==> src/rtl/cpu_pkg.sv <==
// ============================================================================
// Module  : cpu_pkg
// Purpose : Shared encodings for the multi-cycle multiply/divide execute unit.
// Revision: 1.0 - initial release
// ============================================================================
`default_nettype none

package cpu_pkg;

  localparam int WIDTH_DEF = 32;

  localparam logic [1:0] MD_MUL   = 2'd0;
  localparam logic [1:0] MD_MULHU = 2'd1;
  localparam logic [1:0] MD_DIVU  = 2'd2;
  localparam logic [1:0] MD_REMU  = 2'd3;

  typedef enum logic [1:0] {
    ST_IDLE = 2'd0,
    ST_BUSY = 2'd1,
    ST_DONE = 2'd2
  } md_state_e;

endpackage

`default_nettype wire

==> src/rtl/muldiv_datapath.sv <==
// ============================================================================
// Module  : muldiv_datapath
// Purpose : 2*WIDTH iteration register with shift-add multiply and restoring
//           divide step. No control state; the parent sequences load/step.
// Revision: 1.0 - initial release
// ============================================================================
`default_nettype none

module muldiv_datapath
  import cpu_pkg::*;
#(
  parameter int WIDTH = WIDTH_DEF
) (
  input  logic                 clk_i,
  input  logic                 rst_i,
  input  logic                 load_i,
  input  logic                 step_i,
  input  logic                 div_i,
  input  logic [WIDTH-1:0]     a_i,
  input  logic [WIDTH-1:0]     b_i,
  output logic [2*WIDTH-1:0]   acc_o,
  output logic [2*WIDTH-1:0]   acc_next_o
);

  logic [2*WIDTH-1:0] acc_q, acc_d;
  logic [WIDTH-1:0]   opb_q;
  logic               div_q;

  logic [WIDTH:0]     mul_sum;
  logic [WIDTH:0]     rem_sh;
  logic [WIDTH+1:0]   diff;
  logic [2*WIDTH-1:0] step_val;

  always_comb begin
    mul_sum = {1'b0, acc_q[2*WIDTH-1:WIDTH]} +
              (acc_q[0] ? {1'b0, opb_q} : {(WIDTH+1){1'b0}});
    // Remainder keeps the bit shifted out of the top so the trial compare is exact.
    rem_sh  = acc_q[2*WIDTH-1:WIDTH-1];
    diff    = {1'b0, rem_sh} - {2'b00, opb_q};
    if (div_q) begin
      if (!diff[WIDTH+1]) step_val = {diff[WIDTH-1:0], acc_q[WIDTH-2:0], 1'b1};
      else                step_val = {rem_sh[WIDTH-1:0], acc_q[WIDTH-2:0], 1'b0};
    end else begin
      step_val = {mul_sum, acc_q[WIDTH-1:1]};
    end

    acc_d = acc_q;
    if (load_i)      acc_d = {{WIDTH{1'b0}}, a_i};
    else if (step_i) acc_d = step_val;
  end

  always_ff @(posedge clk_i) begin
    if (rst_i) begin
      acc_q <= '0;
      opb_q <= '0;
      div_q <= 1'b0;
    end else begin
      acc_q <= acc_d;
      if (load_i) begin
        opb_q <= b_i;
        div_q <= div_i;
      end
    end
  end

  assign acc_o      = acc_q;
  assign acc_next_o = acc_d;

endmodule

`default_nettype wire

==> src/rtl/ex_muldiv_unit.sv <==
// ============================================================================
// Module  : ex_muldiv_unit
// Purpose : Multi-cycle unsigned MUL/MULHU/DIVU/REMU execute unit with
//           pipeline stall, flush abort and registered result/rd outputs.
// Revision: 1.0 - initial release
// ============================================================================
`default_nettype none

module ex_muldiv_unit
  import cpu_pkg::*;
#(
  parameter int WIDTH = WIDTH_DEF,
  parameter int CNT_W = 6
) (
  input  logic             clk_i,
  input  logic             rst_i,
  input  logic             start_i,
  input  logic [1:0]       op_i,
  input  logic [WIDTH-1:0] rs_data_i,
  input  logic [WIDTH-1:0] rt_data_i,
  input  logic [4:0]       rd_addr_i,
  input  logic             flush_i,
  output logic             stall_o,
  output logic             done_o,
  output logic [WIDTH-1:0] result_o,
  output logic [4:0]       rd_addr_o,
  output logic             busy_o
);

  md_state_e         state_q, state_d;
  logic [CNT_W-1:0]  cnt_q, cnt_d;
  logic              sel_hi_q, sel_hi_d;
  logic [4:0]        rd_q, rd_d;
  logic [WIDTH-1:0]  result_q, result_d;
  logic [4:0]        rd_out_q, rd_out_d;

  logic               load, step, last;
  logic [2*WIDTH-1:0] acc, acc_next;

  assign last = (cnt_q == CNT_W'(WIDTH-1));

  always_comb begin
    state_d  = state_q;
    cnt_d    = cnt_q;
    sel_hi_d = sel_hi_q;
    rd_d     = rd_q;
    result_d = result_q;
    rd_out_d = rd_out_q;
    load     = 1'b0;
    step     = 1'b0;
    stall_o  = 1'b0;

    case (state_q)
      ST_IDLE: begin
        stall_o = start_i && !flush_i && !rst_i;
        if (start_i && !flush_i) begin
          load     = 1'b1;
          sel_hi_d = op_i[0];
          rd_d     = rd_addr_i;
          cnt_d    = '0;
          state_d  = ST_BUSY;
        end
      end
      ST_BUSY: begin
        stall_o = !flush_i && !rst_i;
        if (flush_i) begin
          state_d = ST_IDLE;
        end else begin
          step  = 1'b1;
          cnt_d = cnt_q + CNT_W'(1);
          if (last) begin
            // MUL/DIVU take the low half, MULHU/REMU the high half.
            result_d = sel_hi_q ? acc_next[2*WIDTH-1:WIDTH] : acc_next[WIDTH-1:0];
            rd_out_d = rd_q;
            state_d  = ST_DONE;
          end
        end
      end
      ST_DONE: begin
        state_d = ST_IDLE;
      end
      default: begin
        state_d = ST_IDLE;
      end
    endcase
  end

  always_ff @(posedge clk_i) begin
    if (rst_i) begin
      state_q  <= ST_IDLE;
      cnt_q    <= '0;
      sel_hi_q <= 1'b0;
      rd_q     <= '0;
      result_q <= '0;
      rd_out_q <= '0;
    end else begin
      state_q  <= state_d;
      cnt_q    <= cnt_d;
      sel_hi_q <= sel_hi_d;
      rd_q     <= rd_d;
      result_q <= result_d;
      rd_out_q <= rd_out_d;
    end
  end

  muldiv_datapath #(.WIDTH(WIDTH)) u_datapath (
    .clk_i      (clk_i),
    .rst_i      (rst_i),
    .load_i     (load),
    .step_i     (step),
    .div_i      (op_i[1]),
    .a_i        (rs_data_i),
    .b_i        (rt_data_i),
    .acc_o      (acc),
    .acc_next_o (acc_next)
  );

  logic unused_acc;
  assign unused_acc = ^acc;

  assign done_o    = (state_q == ST_DONE);
  assign busy_o    = (state_q != ST_IDLE);
  assign result_o  = result_q;
  assign rd_addr_o = rd_out_q;

endmodule

`default_nettype wire

==> config.mk <==
export PLATFORM = asap7
export DESIGN_NAME = ex_muldiv_unit
export DESIGN_NICKNAME = d
export VERILOG_FILES = /design/src/rtl/cpu_pkg.sv /design/src/rtl/muldiv_datapath.sv /design/src/rtl/ex_muldiv_unit.sv
export SDC_FILE = /design/constraint.sdc
export NUM_CORES = 1
export LEC_CHECK = 0
export BUFFER_PORTS_ARGS = -buffer_cell BUFx4_ASAP7_75t_R
export CORE_UTILIZATION = 45
export CORNER = TC
export CTS_CLUSTER_DIAMETER = 25
export CTS_CLUSTER_SIZE = 24
export DETAILED_ROUTE_END_ITERATION = 6
export PLACE_DENSITY = 0.7
export SLEW_MARGIN = 20
export SYNTH_ARGS = -nofsm -noshare
export SYNTH_HDL_FRONTEND = slang
export SYNTH_HIERARCHICAL = 1
export SYNTH_MINIMUM_KEEP_SIZE = 0
export SYNTH_SLANG_ARGS = --single-unit
==> constraint.sdc <==
# times in ps, capacitances in fF
create_clock -name clk_i -period 1730 [get_ports clk_i]
set_clock_uncertainty 20 [all_clocks]
set_input_delay 519 -clock clk_i [delete_from_list [all_inputs] [get_ports clk_i]]
set_output_delay 519 -clock clk_i [all_outputs]
set_load 0.5 [all_outputs]
# Word level (Yosys, flattened, before mapping)
# Cells that the tools add are included.
[word_totals] regBits=148 inputBits=75 output_inout_bits=40
[classes] n_addsub=3 eq_ne=6 n_mux=18 n_bitwise=1 reduce_logical=12
[op_table] cell="two-way mux 64 bit" n=4
[op_table] cell="two-way mux 32 bit" n=2
[op_table] cell="subtractor 33 x 32 -> 34 bit" n=1
[op_table] cell="adder 32 x 33 -> 33 bit" n=1
[op_table] cell="two-way mux 6 bit" n=2
[op_table] cell="one-hot mux 6 bit (2 select lines)" n=1
[op_table] cell="adder 6 x 1 -> 6 bit (second input constant)" n=1
[op_table] cell="== test 6 x 5 -> 1 bit (second input constant)" n=1
[op_table] cell="two-way mux 2 bit" n=3
[op_table] cell="AND reduction 3 bit" n=2
[op_table] cell="two-way mux 1 bit" n=4
[op_table] cell="!= test 2 bit (second input constant)" n=2
[op_table] cell="one-hot mux 2 bit (2 select lines)" n=1
[op_table] cell="AND reduction 2 bit" n=2
[op_table] cell="nonzero test 2 bit" n=2
[op_table] cell="logical AND 1 bit" n=3
[op_table] cell="!= test 3 bit (second input constant)" n=1
[op_table] cell="== test 2 x 1 -> 1 bit (second input constant)" n=1
[op_table] cell="== test 2 bit (second input constant)" n=1
[op_table] cell="logical NOT 1 bit" n=2
[op_table] cell="logical NOT 2 bit" n=1
[op_table] cell="one-hot mux 1 bit (2 select lines)" n=1
[op_table] cell="NOT 1 bit" n=1

# Longest topological paths before layout
# Gate-level depths: netlist (run 1).
[depth] word_depth=6 ltp_mapped=19 depth_no_buf=15

# Hierarchy
# Netlist (run 1), hierarchy kept.
[modules_own_cells] module="muldiv_datapath" n_inst=1 cells_per_inst=1534 area_each_um2=178.999 seq_area_each_um2=28.285
[modules_own_cells] module="ex_muldiv_unit" n_inst=1 cells_per_inst=311 area_each_um2=37.019 seq_area_each_um2=14.872

# Worst setup path before layout (run 1)
# Ideal clock, no wire load.
[synth_path] path_kind="input to output" from="in start_i" to="out stall_o" t_arrival_ps=575.5 setup_slack_ps=615.5 path_stages=3 path_cell_list="INVx1 -> AO211x2 -> NOR2x1"
[synth_via] elab_chain_cells=3
[synth_lines] element="start: declaration" line_no="ex_muldiv_unit.sv:17" rtl="input logic start_i,"
[synth_lines] element="logical AND 1 bit (2 in a row)" line_no="ex_muldiv_unit.sv:55" rtl="stall_o = start_i && !flush_i && !rst_i;"
[synth_lines] element="one-hot mux 1 bit (2 select lines)" line_no="ex_muldiv_unit.sv:53" rtl="case (state_q)"
[synth_lines] element="end: declaration" line_no="ex_muldiv_unit.sv:23" rtl="output logic stall_o,"
# Every way passes these cells.

# Final worst setup path (run 1)
# Same ends and word-level chain as after synthesis.

==> results of run 1 <==
cells in the final DEF, fill, tap and decap left out, drive strengths merged, types with 31 or more instances in the layout:
cell / n
AND2: 163
OA211: 149
AO21: 117
DFFHQN: 148
OR2: 67
BUF: 160
INV: 154
NAND2: 115
XNOR2: 125
NOR2: 87
OA21: 93
AOI21: 37
AND3: 47
MAJ: 31
OR3: 113
sequential cells by signal, indices dropped and copies added, names as in the netlist, 2 cells and up:
register	cells
state_q	2
rd_addr_o	5
u_datapath/acc_o	64
cnt_q	6
rd_q	5
u_datapath/opb_q	32
result_o	32
routing by layer:
metal | wire, um | share of wire (%)
M2 | 2190 | 42
M4 | 513 | 9.9
M7 | 0 | 0
M6 | 0 | 0
M5 | 70 | 1.3
M3 | 2420 | 47
worst paths after layout:
check | from | endpoint | slack [ps] | cells after the start
max reg2reg | u_datapath/acc_o[0] | result_o[29] | 1025 | 15
max | start_i | stall_o | 555 | 5
min | rd_addr_o[1] | rd_addr_o[1] | 56 | 2
min reg2reg | rd_addr_o[1] | rd_addr_o[1] | 56 | 2
power breakdown:
group          switching [mW]  internal, mW  total (mW)
registers              0.0123         0.108       0.121
logic                  0.0506        0.0610       0.112
clock network          0.0499         0.104       0.154
total                   0.113         0.274       0.387
worst max-delay path, stage by stage:
cell and delay (ps):
BUFx4 22, INVx1 13, AO211x2 39, NOR2x1 13, BUFx4 30
final cells by class:
cell class | count | area, um2 | area share, %
clock buffers | 29 | 8.40 | 3.64
clock inverters | 3 | 0.554 | 0.240
inverters | 152 | 7.20 | 3.12
well taps | 160 | 4.67 | 2.02
multi-input cells | 1390 | 153 | 66.3
repair buffers | 131 | 13.8 | 5.98
flip-flops and latches | 148 | 43.2 | 18.7
through the flow:
step / cell area [um2] / power [mW] / utilization (%) / hold slack (ps) / setup WS (ps)
4_1_cts: 230 / 0.386 / 48.7 / 55.8 / 555
6_report: 231 / 0.387 / 48.9 / 55.7 / 555
3_3_place_gp: 221 / 0.232 / 46.8 / 54.1 / 555
2_1_floorplan: 216 / 0.221 / - / 51.6 / 616
3_5_place_dp: 221 / 0.233 / 46.8 / 55.5 / 555
5_1_grt: 231 / 0.395 / 48.9 / 57.3 / 548
==> results.toml, run 1 <==
[floorplanning]
design.die.area_um2 = 572
start_util_pct = 45.7
fp-row-count = 80
die_w_um = 23.9
core_um2 = 472
die_height_um = 23.9
pin_count = 115

[global_route]
use_m2_pct = 27.7
grt_pass1_vias = 14584
grt_use_m4_pct = 2.58
grt_usage_pct = 10.8
busiest_layer = "M2"
grt_max_degree = 74
grt-ovfl-total = 0
grt_pass1_wl_mm = 7.86
m3_usage_pct = 20.7

[timing]
fin_crit_ps = 1175
fmax_ghz = 0.851
rsz0062_at_grt = "false"
slew_headroom_pct = 29.9
setup_tns_ps = 0
setup_viol = 0
hold_viol_final = 0
period_share_pct = 67.9
worstMarginPinSlew_ps = 224
maxSlewViolCount = 0

[logic_synthesis]
synthCells = 1844
avgSynthCellArea_um2 = 0.117
synth_nets = 1921
synth_area_um2 = 216
yosysWarnings = 33

[drt]
drc = 0
drt_iter0_markers = 389
dr.pass1.iters = 6
num_vias = 16869
ant_nets = 0
wirelength_mm = 5.19
viasPerCell = 8.38
avgRoutedWirePerCell_um = 2.58

[outcome]
status = "complete, no violations"

[clock_network]
root_buffer = "BUFx8"
numCtsBuffers = 17
hold_buffers = 0
cts_tree = "built"
cts_setup_buffers = 0
htreeDepth = 4
clock_path_buffers = 2
clkSinkCount = 148
clock_latency_ps = 83
path_clk_slew_ps = 13
ctsResizeCount = 0

[layout]
area_growth_pct = 6.97
stdcell_count = 2013
n_fill_cell = 2372
drive_gt1_share_pct = 46.5
final_net_count = 1917
diodes = 0

[critical_path]
crit_path_end_kind = "output pin"
crit_type = "in -> out"
cp_max_fo = 6
worst_ep_required_time_ps = 1191
critPathLaunchType = "input pin"
crit_arrival_ps = 636

[pwr]
peakVddDrop_mv = 1.40
p_leak_nw = 233
power_per_cell_area_mw_per_mm2 = 1670

[job]
cap_violations = 0

[hold_path]
hold_class = "reg -> reg"

[placed_design]
dp.cells = 1977
hpwl_mm = 3.84
io_buffers = 114
gp_congestion = 0.601
No activity file was read; power rests on OpenSTA's default activity.
==> run 2, diff against run 1 <==
--- a/config.mk
+++ b/config.mk
@@ -11,7 +11,7 @@
 export CTS_CLUSTER_DIAMETER = 25
 export CTS_CLUSTER_SIZE = 24
 export DETAILED_ROUTE_END_ITERATION = 6
-export PLACE_DENSITY = 0.7
+export PLACE_DENSITY = 0.73
 export SLEW_MARGIN = 20
 export SYNTH_ARGS = -nofsm -noshare
 export SYNTH_HDL_FRONTEND = slang
==> constraint.sdc (replaced) <==
# times in ps, capacitances in fF
create_clock -name clk_i -period 970 [get_ports clk_i]
set_clock_uncertainty 20 [all_clocks]
set_input_delay 291 -clock clk_i [delete_from_list [all_inputs] [get_ports clk_i]]
set_output_delay 291 -clock clk_i [all_outputs]
set_load 0.5 [all_outputs]
==> results.toml, run 2 (same netlist as run 1, synthesis figures left out) <==
[outcome]
status = "complete, no violations"

[timing]
fmax_ghz = 1.39
hold_viol_final = 0
fin_crit_ps = 721
rsz0062_at_grt = "false"
period_share_pct = 74.3
worstMarginPinSlew_ps = 219
setup_viol = 0
setup_tns_ps = 0
maxSlewViolCount = 0
slew_headroom_pct = 31.5
hold_ws_ps = 55.6

[layout]
multiInputGateArea_um2 = 153
largest_reg_flops = 64
drive_gt1_share_pct = 46.5
diodes = 0
utilization_pct = 48.7
final_common_cell = "AND2x2"
n_fill_cell = 2323
regArea_um2 = 43.2
area_growth_pct = 6.48
final_net_count = 1917
layout_common_cells = "AND2x2, OA211x2, DFFHQNx1"

[pwr]
power_mw = 0.657
p_leak_nw = 230
peakVddDrop_mv = 2.82
power_per_cell_area_mw_per_mm2 = 2860

[floorplanning]
design.die.area_um2 = 572
core_um2 = 472
start_util_pct = 45.7
pin_count = 115
fp-row-count = 80
die_height_um = 23.9
die_w_um = 23.9

[global_route]
grt_pass1_wl_mm = 7.96
grt_max_degree = 81
grt_pass1_vias = 14889
grt_usage_pct = 10.9
grt-ovfl-total = 0

[critical_path]
worst_ep_required_time_ps = 659
r2r_slack_ps = 310
reg2regPathDepth = 13
crit_arrival_ps = 410
endpoint = "stall_o"
critPathLaunchType = "input pin"
crit_type = "in -> out"
cp_max_fo = 6
r2r_start = "u_datapath/acc_o[0]"
crit_path_end_kind = "output pin"
crit_start = "start_i"
timing.rr.end = "result_o[29]"

[clock_network]
clock_path_buffers = 2
ctsResizeCount = 0
cts_setup_buffers = 0
root_buffer = "BUFx8"
path_clk_slew_ps = 14
htreeDepth = 4
numCtsBuffers = 17
cts_tree = "built"
clkSinkCount = 148
hold_buffers = 0
clock_latency_ps = 85

[drt]
avgRoutedWirePerCell_um = 2.61
ant_nets = 0
drc = 0
num_vias = 16945
viasPerCell = 8.42
drt_iter0_markers = 444
wirelength_mm = 5.24
dr.pass1.iters = 6

[placed_design]
io_buffers = 114
hpwl_mm = 3.92
gp_congestion = 0.604

[hold_path]
hold_class = "reg -> reg"

[job]
cap_violations = 0
[run 2: changes by cell type in the layout (fill, tap and decap cells not counted)]
cell and delta:
INVx3 +2, CKINVDCx6p67 +2, BUFx6f +2, BUFx16f -2, BUFx10 -1, INVx5 +2, BUFx4f -2, BUFx24 -3
[run 2: per-layer routing]
| metal | global-route usage (%) | vias up | wire length, um |
|---|---|---|---|
| M3 | 21.0 | 1099 | 2450 |
| M5 | 1.63 | 2 | 77 |
| M7 | 0 | - | 0 |
| M1 | - | 6418 | - |
| M6 | 0 | 0 | 3 |
| M2 | 27.2 | 9347 | 2160 |
| M4 | 3.43 | 79 | 554 |
[run 2: how the worst min path moves through the flow]
stage               cells past startpoint  slack (ps)  startpoint       end
floorplan                               2          52    cnt_q[1]  cnt_q[1]
global placement                        2          54    cnt_q[1]  cnt_q[1]
detailed placement                      2          55     rd_q[4]   rd_q[4]
CTS                                     2          56     rd_q[4]   rd_q[4]
global route                            2          57     rd_q[0]   rd_q[0]
finish                                  2          56     rd_q[4]   rd_q[4]
[run 2: worst max-delay path, cell delays in order]
cell,delay (ps)
BUFx4,22
INVx1,12
AO211x2,40
NOR2x1,13
BUFx4,30
[run 2: power breakdown]
group	internal (mW)	total [mW]	leakage, nW	switching [mW]
Clock	0.151	0.244	11.6	0.0925
Combinational	0.108	0.198	185	0.0903
Sequential	0.193	0.215	33.1	0.0219
[run 2: per-stage QoR]
stage / setup slack, ps / cells / cell area [um2]
finish: 249 / 2013 / 230
global route: 246 / 2013 / 230
CTS: 249 / 2011 / 230
detailed placement: 199 / 1979 / 221
global placement: 204 / 1977 / 221
floorplan: 287 / 1844 / 216
[run 2: cell type report]
| class | count | share of cell area [%] |
|---|---|---|
| Timing Repair Buffer | 131 | 5.86 |
| Clock inverter | 9 | 0.697 |
| Inverter | 152 | 3.13 |
| Clock buffer | 23 | 2.89 |
| Sequential cell | 148 | 18.8 |
| Tap cell | 160 | 2.03 |
| Multi-Input combinational cell | 1390 | 66.6 |
